[config.mk]
export PLATFORM = asap7
export DESIGN_NAME = and_unit_scheduler
export DESIGN_NICKNAME = d
export VERILOG_FILES = /design/src/rtl/and_sched_pkg.sv /design/src/rtl/and_unit_scheduler_rr_arbiter.sv /design/src/rtl/and_unit_scheduler.sv
export SDC_FILE = /design/constraint.sdc
export NUM_CORES = 1
export LEC_CHECK = 0
export ABC_CLOCK_PERIOD_IN_PS = 563
export BUFFER_PORTS_ARGS = -buffer_cell BUFx3_ASAP7_75t_R
export CAP_MARGIN = 10
export CORE_MARGIN = 1.5
export CORE_UTILIZATION = 40
export CORNER = WC
export CTS_BUF_LIST = BUFx2_ASAP7_75t_R
export CTS_CLUSTER_DIAMETER = 8
export DETAILED_ROUTE_END_ITERATION = 12
export GPL_TIMING_DRIVEN = 1
export PLACE_DENSITY_LB_ADDON = 0.15
export RECOVER_POWER = 50
export SETUP_SLACK_MARGIN = 20.0
export SYNTH_ARGS = -nofsm -noshare
export SYNTH_HDL_FRONTEND = slang
export SYNTH_SLANG_ARGS = --single-unit
[constraint.sdc]
# times in ps, capacitances in fF
create_clock -name clk -period 563 [get_ports clk]
set_clock_uncertainty 20 [all_clocks]
set_input_delay 112.6 -clock clk [delete_from_list [all_inputs] [get_ports clk]]
set_output_delay 112.6 -clock clk [all_outputs]
set_load 2 [all_outputs]
[src/rtl/and_sched_pkg.sv]
// Shared types and constants for the AND-unit scheduler.
package and_sched_pkg;

  localparam int unsigned DEF_WIDTH    = 8;
  localparam int unsigned DEF_UNIT_LAT = 1;
  localparam int unsigned CNT_W        = 4;

  typedef enum logic [1:0] {
    IDLE = 2'd0,
    WAIT = 2'd1,
    RESP = 2'd2
  } state_e;

  // Requester ID width; never narrower than one bit.
  function automatic int unsigned id_w(input int unsigned n);
    if (n <= 2) return 1;
    return $clog2(n);
  endfunction

endpackage

[src/rtl/and_unit_scheduler_rr_arbiter.sv]
// Combinational round-robin arbiter: lowest requesting index at or after ptr, wrapping.
module rr_arbiter
  import and_sched_pkg::*;
#(
  parameter  int unsigned NREQ = 2,
  localparam int unsigned IDW  = id_w(NREQ)
) (
  input  logic [NREQ-1:0] req,
  input  logic [IDW-1:0]  ptr,
  output logic [NREQ-1:0] grant,
  output logic [IDW-1:0]  grant_idx,
  output logic            any
);

  always_comb begin
    int unsigned k;
    grant     = '0;
    grant_idx = '0;
    any       = 1'b0;
    k         = 0;
    for (int unsigned i = 0; i < NREQ; i++) begin
      k = (32'(ptr) + i) % NREQ;
      if (!any && req[IDW'(k)]) begin
        any       = 1'b1;
        grant_idx = IDW'(k);
      end
    end
    if (any) grant[grant_idx] = 1'b1;
  end

endmodule

[src/rtl/and_unit_scheduler.sv]
// Shares one fixed-latency AND unit between NREQ requesters with round-robin
// grants and a valid/ready response port tagged with the owner's ID.
module and_unit_scheduler
  import and_sched_pkg::*;
#(
  parameter  int unsigned NREQ     = 2,
  parameter  int unsigned WIDTH    = DEF_WIDTH,
  parameter  int unsigned UNIT_LAT = DEF_UNIT_LAT,
  localparam int unsigned IDW      = id_w(NREQ)
) (
  input  logic                  clk,
  input  logic                  reset,
  input  logic                  ena,
  input  logic [NREQ-1:0]       req_valid,
  input  logic [NREQ*WIDTH-1:0] req_a,
  input  logic [NREQ*WIDTH-1:0] req_b,
  output logic [NREQ-1:0]       req_ready,
  output logic [WIDTH-1:0]      unit_a,
  output logic [WIDTH-1:0]      unit_b,
  output logic                  unit_start,
  input  logic [WIDTH-1:0]      unit_y,
  output logic                  resp_valid,
  output logic [WIDTH-1:0]      resp_data,
  output logic [IDW-1:0]        resp_id,
  input  logic                  resp_ready,
  output logic                  busy
);

  state_e             state_q, state_d;
  logic [IDW-1:0]     rr_ptr_q, rr_ptr_d;
  logic [CNT_W-1:0]   cnt_q, cnt_d;
  logic [WIDTH-1:0]   unit_a_q, unit_a_d;
  logic [WIDTH-1:0]   unit_b_q, unit_b_d;
  logic               start_q, start_d;
  logic [WIDTH-1:0]   resp_data_q, resp_data_d;
  logic [IDW-1:0]     resp_id_q, resp_id_d;
  logic               resp_valid_q, resp_valid_d;
  logic               busy_q, busy_d;

  logic [NREQ-1:0]    grant;
  logic [IDW-1:0]     grant_idx;
  logic               any;
  logic               grant_en;
  logic               xfer;
  logic [WIDTH-1:0]   a_slice [NREQ];
  logic [WIDTH-1:0]   b_slice [NREQ];

  for (genvar i = 0; i < NREQ; i++) begin : g_slice
    assign a_slice[i] = req_a[i*WIDTH +: WIDTH];
    assign b_slice[i] = req_b[i*WIDTH +: WIDTH];
  end

  rr_arbiter #(.NREQ(NREQ)) u_arb (
    .req       (req_valid),
    .ptr       (rr_ptr_q),
    .grant     (grant),
    .grant_idx (grant_idx),
    .any       (any)
  );

  // Grants only from IDLE with enable, never while reset is asserted.
  assign grant_en  = (state_q == IDLE) && ena && !reset;
  assign req_ready = grant_en ? grant : '0;
  assign xfer      = grant_en && any;

  always_comb begin
    state_d     = state_q;
    rr_ptr_d    = rr_ptr_q;
    cnt_d       = cnt_q;
    unit_a_d    = unit_a_q;
    unit_b_d    = unit_b_q;
    start_d     = 1'b0;
    resp_data_d = resp_data_q;
    resp_id_d   = resp_id_q;
    case (state_q)
      IDLE: begin
        if (xfer) begin
          unit_a_d  = a_slice[grant_idx];
          unit_b_d  = b_slice[grant_idx];
          resp_id_d = grant_idx;
          rr_ptr_d  = (grant_idx == IDW'(NREQ - 1)) ? '0 : grant_idx + IDW'(1);
          cnt_d     = CNT_W'(UNIT_LAT);
          start_d   = 1'b1;
          state_d   = WAIT;
        end
      end
      WAIT: begin
        // Counter hits zero in the cycle the unit result is valid.
        if (cnt_q == '0) begin
          resp_data_d = unit_y;
          state_d     = RESP;
        end else begin
          cnt_d = cnt_q - CNT_W'(1);
        end
      end
      RESP: begin
        if (resp_valid_q && resp_ready) state_d = IDLE;
      end
      default: state_d = IDLE;
    endcase
    busy_d       = (state_d != IDLE);
    resp_valid_d = (state_d == RESP);
  end

  always_ff @(posedge clk) begin
    if (reset) begin
      state_q      <= IDLE;
      rr_ptr_q     <= '0;
      cnt_q        <= '0;
      unit_a_q     <= '0;
      unit_b_q     <= '0;
      start_q      <= 1'b0;
      resp_data_q  <= '0;
      resp_id_q    <= '0;
      resp_valid_q <= 1'b0;
      busy_q       <= 1'b0;
    end else begin
      state_q      <= state_d;
      rr_ptr_q     <= rr_ptr_d;
      cnt_q        <= cnt_d;
      unit_a_q     <= unit_a_d;
      unit_b_q     <= unit_b_d;
      start_q      <= start_d;
      resp_data_q  <= resp_data_d;
      resp_id_q    <= resp_id_d;
      resp_valid_q <= resp_valid_d;
      busy_q       <= busy_d;
    end
  end

  assign unit_a     = unit_a_q;
  assign unit_b     = unit_b_q;
  assign unit_start = start_q;
  assign resp_valid = resp_valid_q;
  assign resp_data  = resp_data_q;
  assign resp_id    = resp_id_q;
  assign busy       = busy_q;

endmodule

==> summary.txt <==
Finish
  – Area Growth Syn to Fin: 24.1%
  – Final Cell Area: 32.1 µm²
  – Commonest non-fill, non-tap cell in the layout: BUFx3
  – Share of layout cells above drive strength 1: 47.3%
  – Area taken by multi-input logic gates: 11.3 µm²
  – Diodes inserted: 0
  – Most frequent cells in the layout: BUFx3, BUFx2, DFFHQNx1
  – FF/Latch Area: 9.91 µm²
  – Layout Nets: 320
  – Fill cells: 374

Floorplan
  – Ports: 76
  – Site row count: 29
  – Core ar.: 62.6 µm²
  – Die W: 11.0 µm
  – Die ar.: 122 µm²
  – Die Span Y: 11.0 µm
  – Initial core utilization: 41.3%

Logic synthesis
  – Netlist cell types: 24
  – Largest family of logic cells by synthesized area: compound AO/OA/AOI/OAI gates
  – Simple-Gate Fraction of Synth Area: 21.8%
  – Mapped Cells: 219
  – Sequential area share after synthesis: 38.4%
  – #FFs+latches synth: 34
  – Synthesized Nets: 265
  – Synth Cell Area: 25.9 µm²
  – Syn. warnings: 1
  – Post-synthesis compound-gate area fraction: 21.8%
  – Synth Area per Inst: 0.118 µm²
  – Xor-xnor portion of the synthesized cell area: 0%
  – Adder-Cell Fraction of Synth Area: 0%

Power and ir drop
  – Leak Pwr: 422 nW
  – Cell internal pwr: 0.0000868 W
  – Power Dens Cells: 3840 mW/mm²
  – Net Sw Frac: 29.2%
  – Max rail drop VDD: 0.000967 V
  – Clock power share: 24.4%
  – Final Power: 0.000123 W
  – Comb pwr share: 24.4%
  – Seq pwr share: 51.2%
  – Sw Pwr: 0.0000360 W

Drt
  – First-pass DRT Iterations: 3
  – Via density per instance: 5.62
  – Via Count: 1873
  – Detailed-route wire length: 540 µm
  – DRC Markers: 0
  – ANT nets after route: 0
  – Iteration-0 DRC Markers: 51
  – Routed WL per cell: 1.62 µm

Setup path
  – Setup crit start: resp_valid
  – Crit end category: primary output
  – Worst reg2reg path startpoint: resp_valid
  – CP top delay family: simple AND/OR/NAND/NOR gates
  – Worst-case reg-to-reg path depth: 6
  – Element type at the critical path start: flip-flop
  – Critical Path Fanout Max: 5
  – Worst path cell trace: INVx1 -> OR5x2 -> BUFx6f -> NOR2x2 -> BUFx3
  – Critical path depth: 5
  – Crit-path max cell delay: 102 ps
  – Slowest-stage cell, CP: OR5x2
  – Critical Path RT: 430 ps
  – Buf/Inv on CP: 3
  – Critical path data arrival time: 397 ps
  – WS Path Type: reg2out

Global route
  – Vias in the first global route: 1841
  – Congestion Overflow GR: 0
  – Pin count of the biggest net entering global routing: 33
  – First-pass GRT wire length: 852 µm
  – Tot GR Track Use: 5.44%

STA
  – Unrepaired setup endpoints after global routing: no
  – Maximum clock frequency: 1.89 GHz
  – Fin worst setup slack: 33.7 ps
  – WHS: 46.3 ps
  – Setup TNS: 0 ps
  – Final Cycle Share: 94.0%
  – Crit path time final: 529 ps
  – Final setup viols: 0
  – Max Slew Vio Count: 0
  – Final hold vios: 0
  – Actual slew at the worst max-slew pin: 228 ps
  – Max_slew headroom: 28.7%

CTS
  – Clock Sinks: 34
  – Num CTS Buffers: 5
  – H-Tree Depth: 2
  – Root Driver: BUFx2
  – Clock slew at reported path FFs: 56 ps
  – Clock latency on the worst-skew pair: 79 ps
  – CTS tree: built
  – Cts hold-fix bufs: 0
  – Longest Clk Path Bufs: 2

Placed design
  – Post-Place Worst Slack: 49.3 ps
  – PortBufs: 75
  – Routability congestion estimate: 0.516
  – Placed inst area: 31.4 µm²
  – Detail Placement HPWL: 417 µm

Flow run
  – Max_cap viols: 0

Outcome
  – Status: completed

Min path
  – Worst hold path class: in2reg
  – Min-delay src: resp_ready
  – Hold path cells: 3
synth_stat cells:
cell type	count	area, µm²
NAND3x1	1	0.160
INVx2	2	0.117
OA211x2	25	2.92
NOR2x2	1	0.146
INVx1	31	1.36
OR5x1	1	0.117
OA21x2	3	0.306
OR3x1	1	0.0875
BUFx2	24	1.75
BUFx6f	3	0.437
OA22x2	1	0.146
AOI211x1	2	0.350
AO21x1	18	1.57
AOI21x1	3	0.350
OR2x2	1	0.0875
NAND2x1	28	2.45
BUFx4f	1	0.117
DFFHQNx1	34	9.91
BUFx3	10	0.875
OR4x1	3	0.306
NOR2x1	5	0.437
AND3x1	17	1.49
AND2x2	3	0.262
AND4x1	1	0.102
path summary, 6_finish.rpt:
| path | endpoint | slack, ps |
|---|---|---|
| worst max-delay path | req_ready[1] | 34 |
| worst min-delay path | resp_valid | 46 |
| worst max register to register | unit_a[6] | 73 |
| worst min register to register | rr_ptr_q | 70 |
final cells by class:
| cell class | count | area share (%) |
|---|---|---|
| clock buffer | 5 | 1.14 |
| clock inverter | 3 | 0.773 |
| inverter | 33 | 4.55 |
| multi-input combinational | 114 | 35.2 |
| sequential | 34 | 30.9 |
| tap | 58 | 5.27 |
| timing repair buffer | 86 | 22.1 |
power by group through the flow:
stage	clock network, W	logic (W)	registers, W
6_report	0.0000301	0.0000301	0.0000631
3_5_place_dp	0	0.0000308	0.0000656
3_3_place_gp	0	0.0000307	0.0000657
2_1_floorplan	0	0.0000224	0.0000653
5_1_grt	0.0000324	0.0000320	0.0000634
4_1_cts	0.0000307	0.0000310	0.0000632
registers in the layout (all words and copies together), names as in the netlist:
register	count
unit_a	8
unit_start	1
state_q	1
busy	1
resp_data	8
resp_id	1
cnt_q	4
unit_b	8
rr_ptr_q	1
resp_valid	1
worst register-to-register path: cells and delay by family, from the launching register on:
| kind | cells | stage delay (ps) |
|---|---|---|
| buffers and inverters | 3 | 166 |
| AND/OR/NAND/NOR | 2 | 146 |
| flip-flops | 1 | 90 |
| AO/OA/AOI/OAI | 1 | 45 |
repair_timing:
item,in CTS,in global routing
pin swaps,0,1
setup buffers,0,4
resized for setup,1,0
endpoints found under the setup margin,1,1
cells by family (layout without fill, tap and decap cells):
group,count (synthesis),after routing
AO/OA/AOI/OAI,52,52
buffers and inverters,71,127
AND/OR/NAND/NOR,62,62
flip-flops,34,34
per-layer routing:
layer / up-vias / global-route usage [%] / wire length (µm)
M7: - / 0 / 0
M3: 109 / 9.55 / 226
M6: 0 / 0 / 0
M5: 0 / 3.34 / 47
M4: 46 / 3.20 / 54
M2: 913 / 10.8 / 211
M1: 805 / - / -
through the flow:
stage | instances | util [%]
4_1_cts | 329 | 51.2
5_1_grt | 333 | 51.3
6_report | 333 | 51.3
2_1_floorplan | 219 | -
3_5_place_dp | 321 | 50.2
3_3_place_gp | 321 | 50.2
Note: power is estimated with default switching activity, not from simulation.
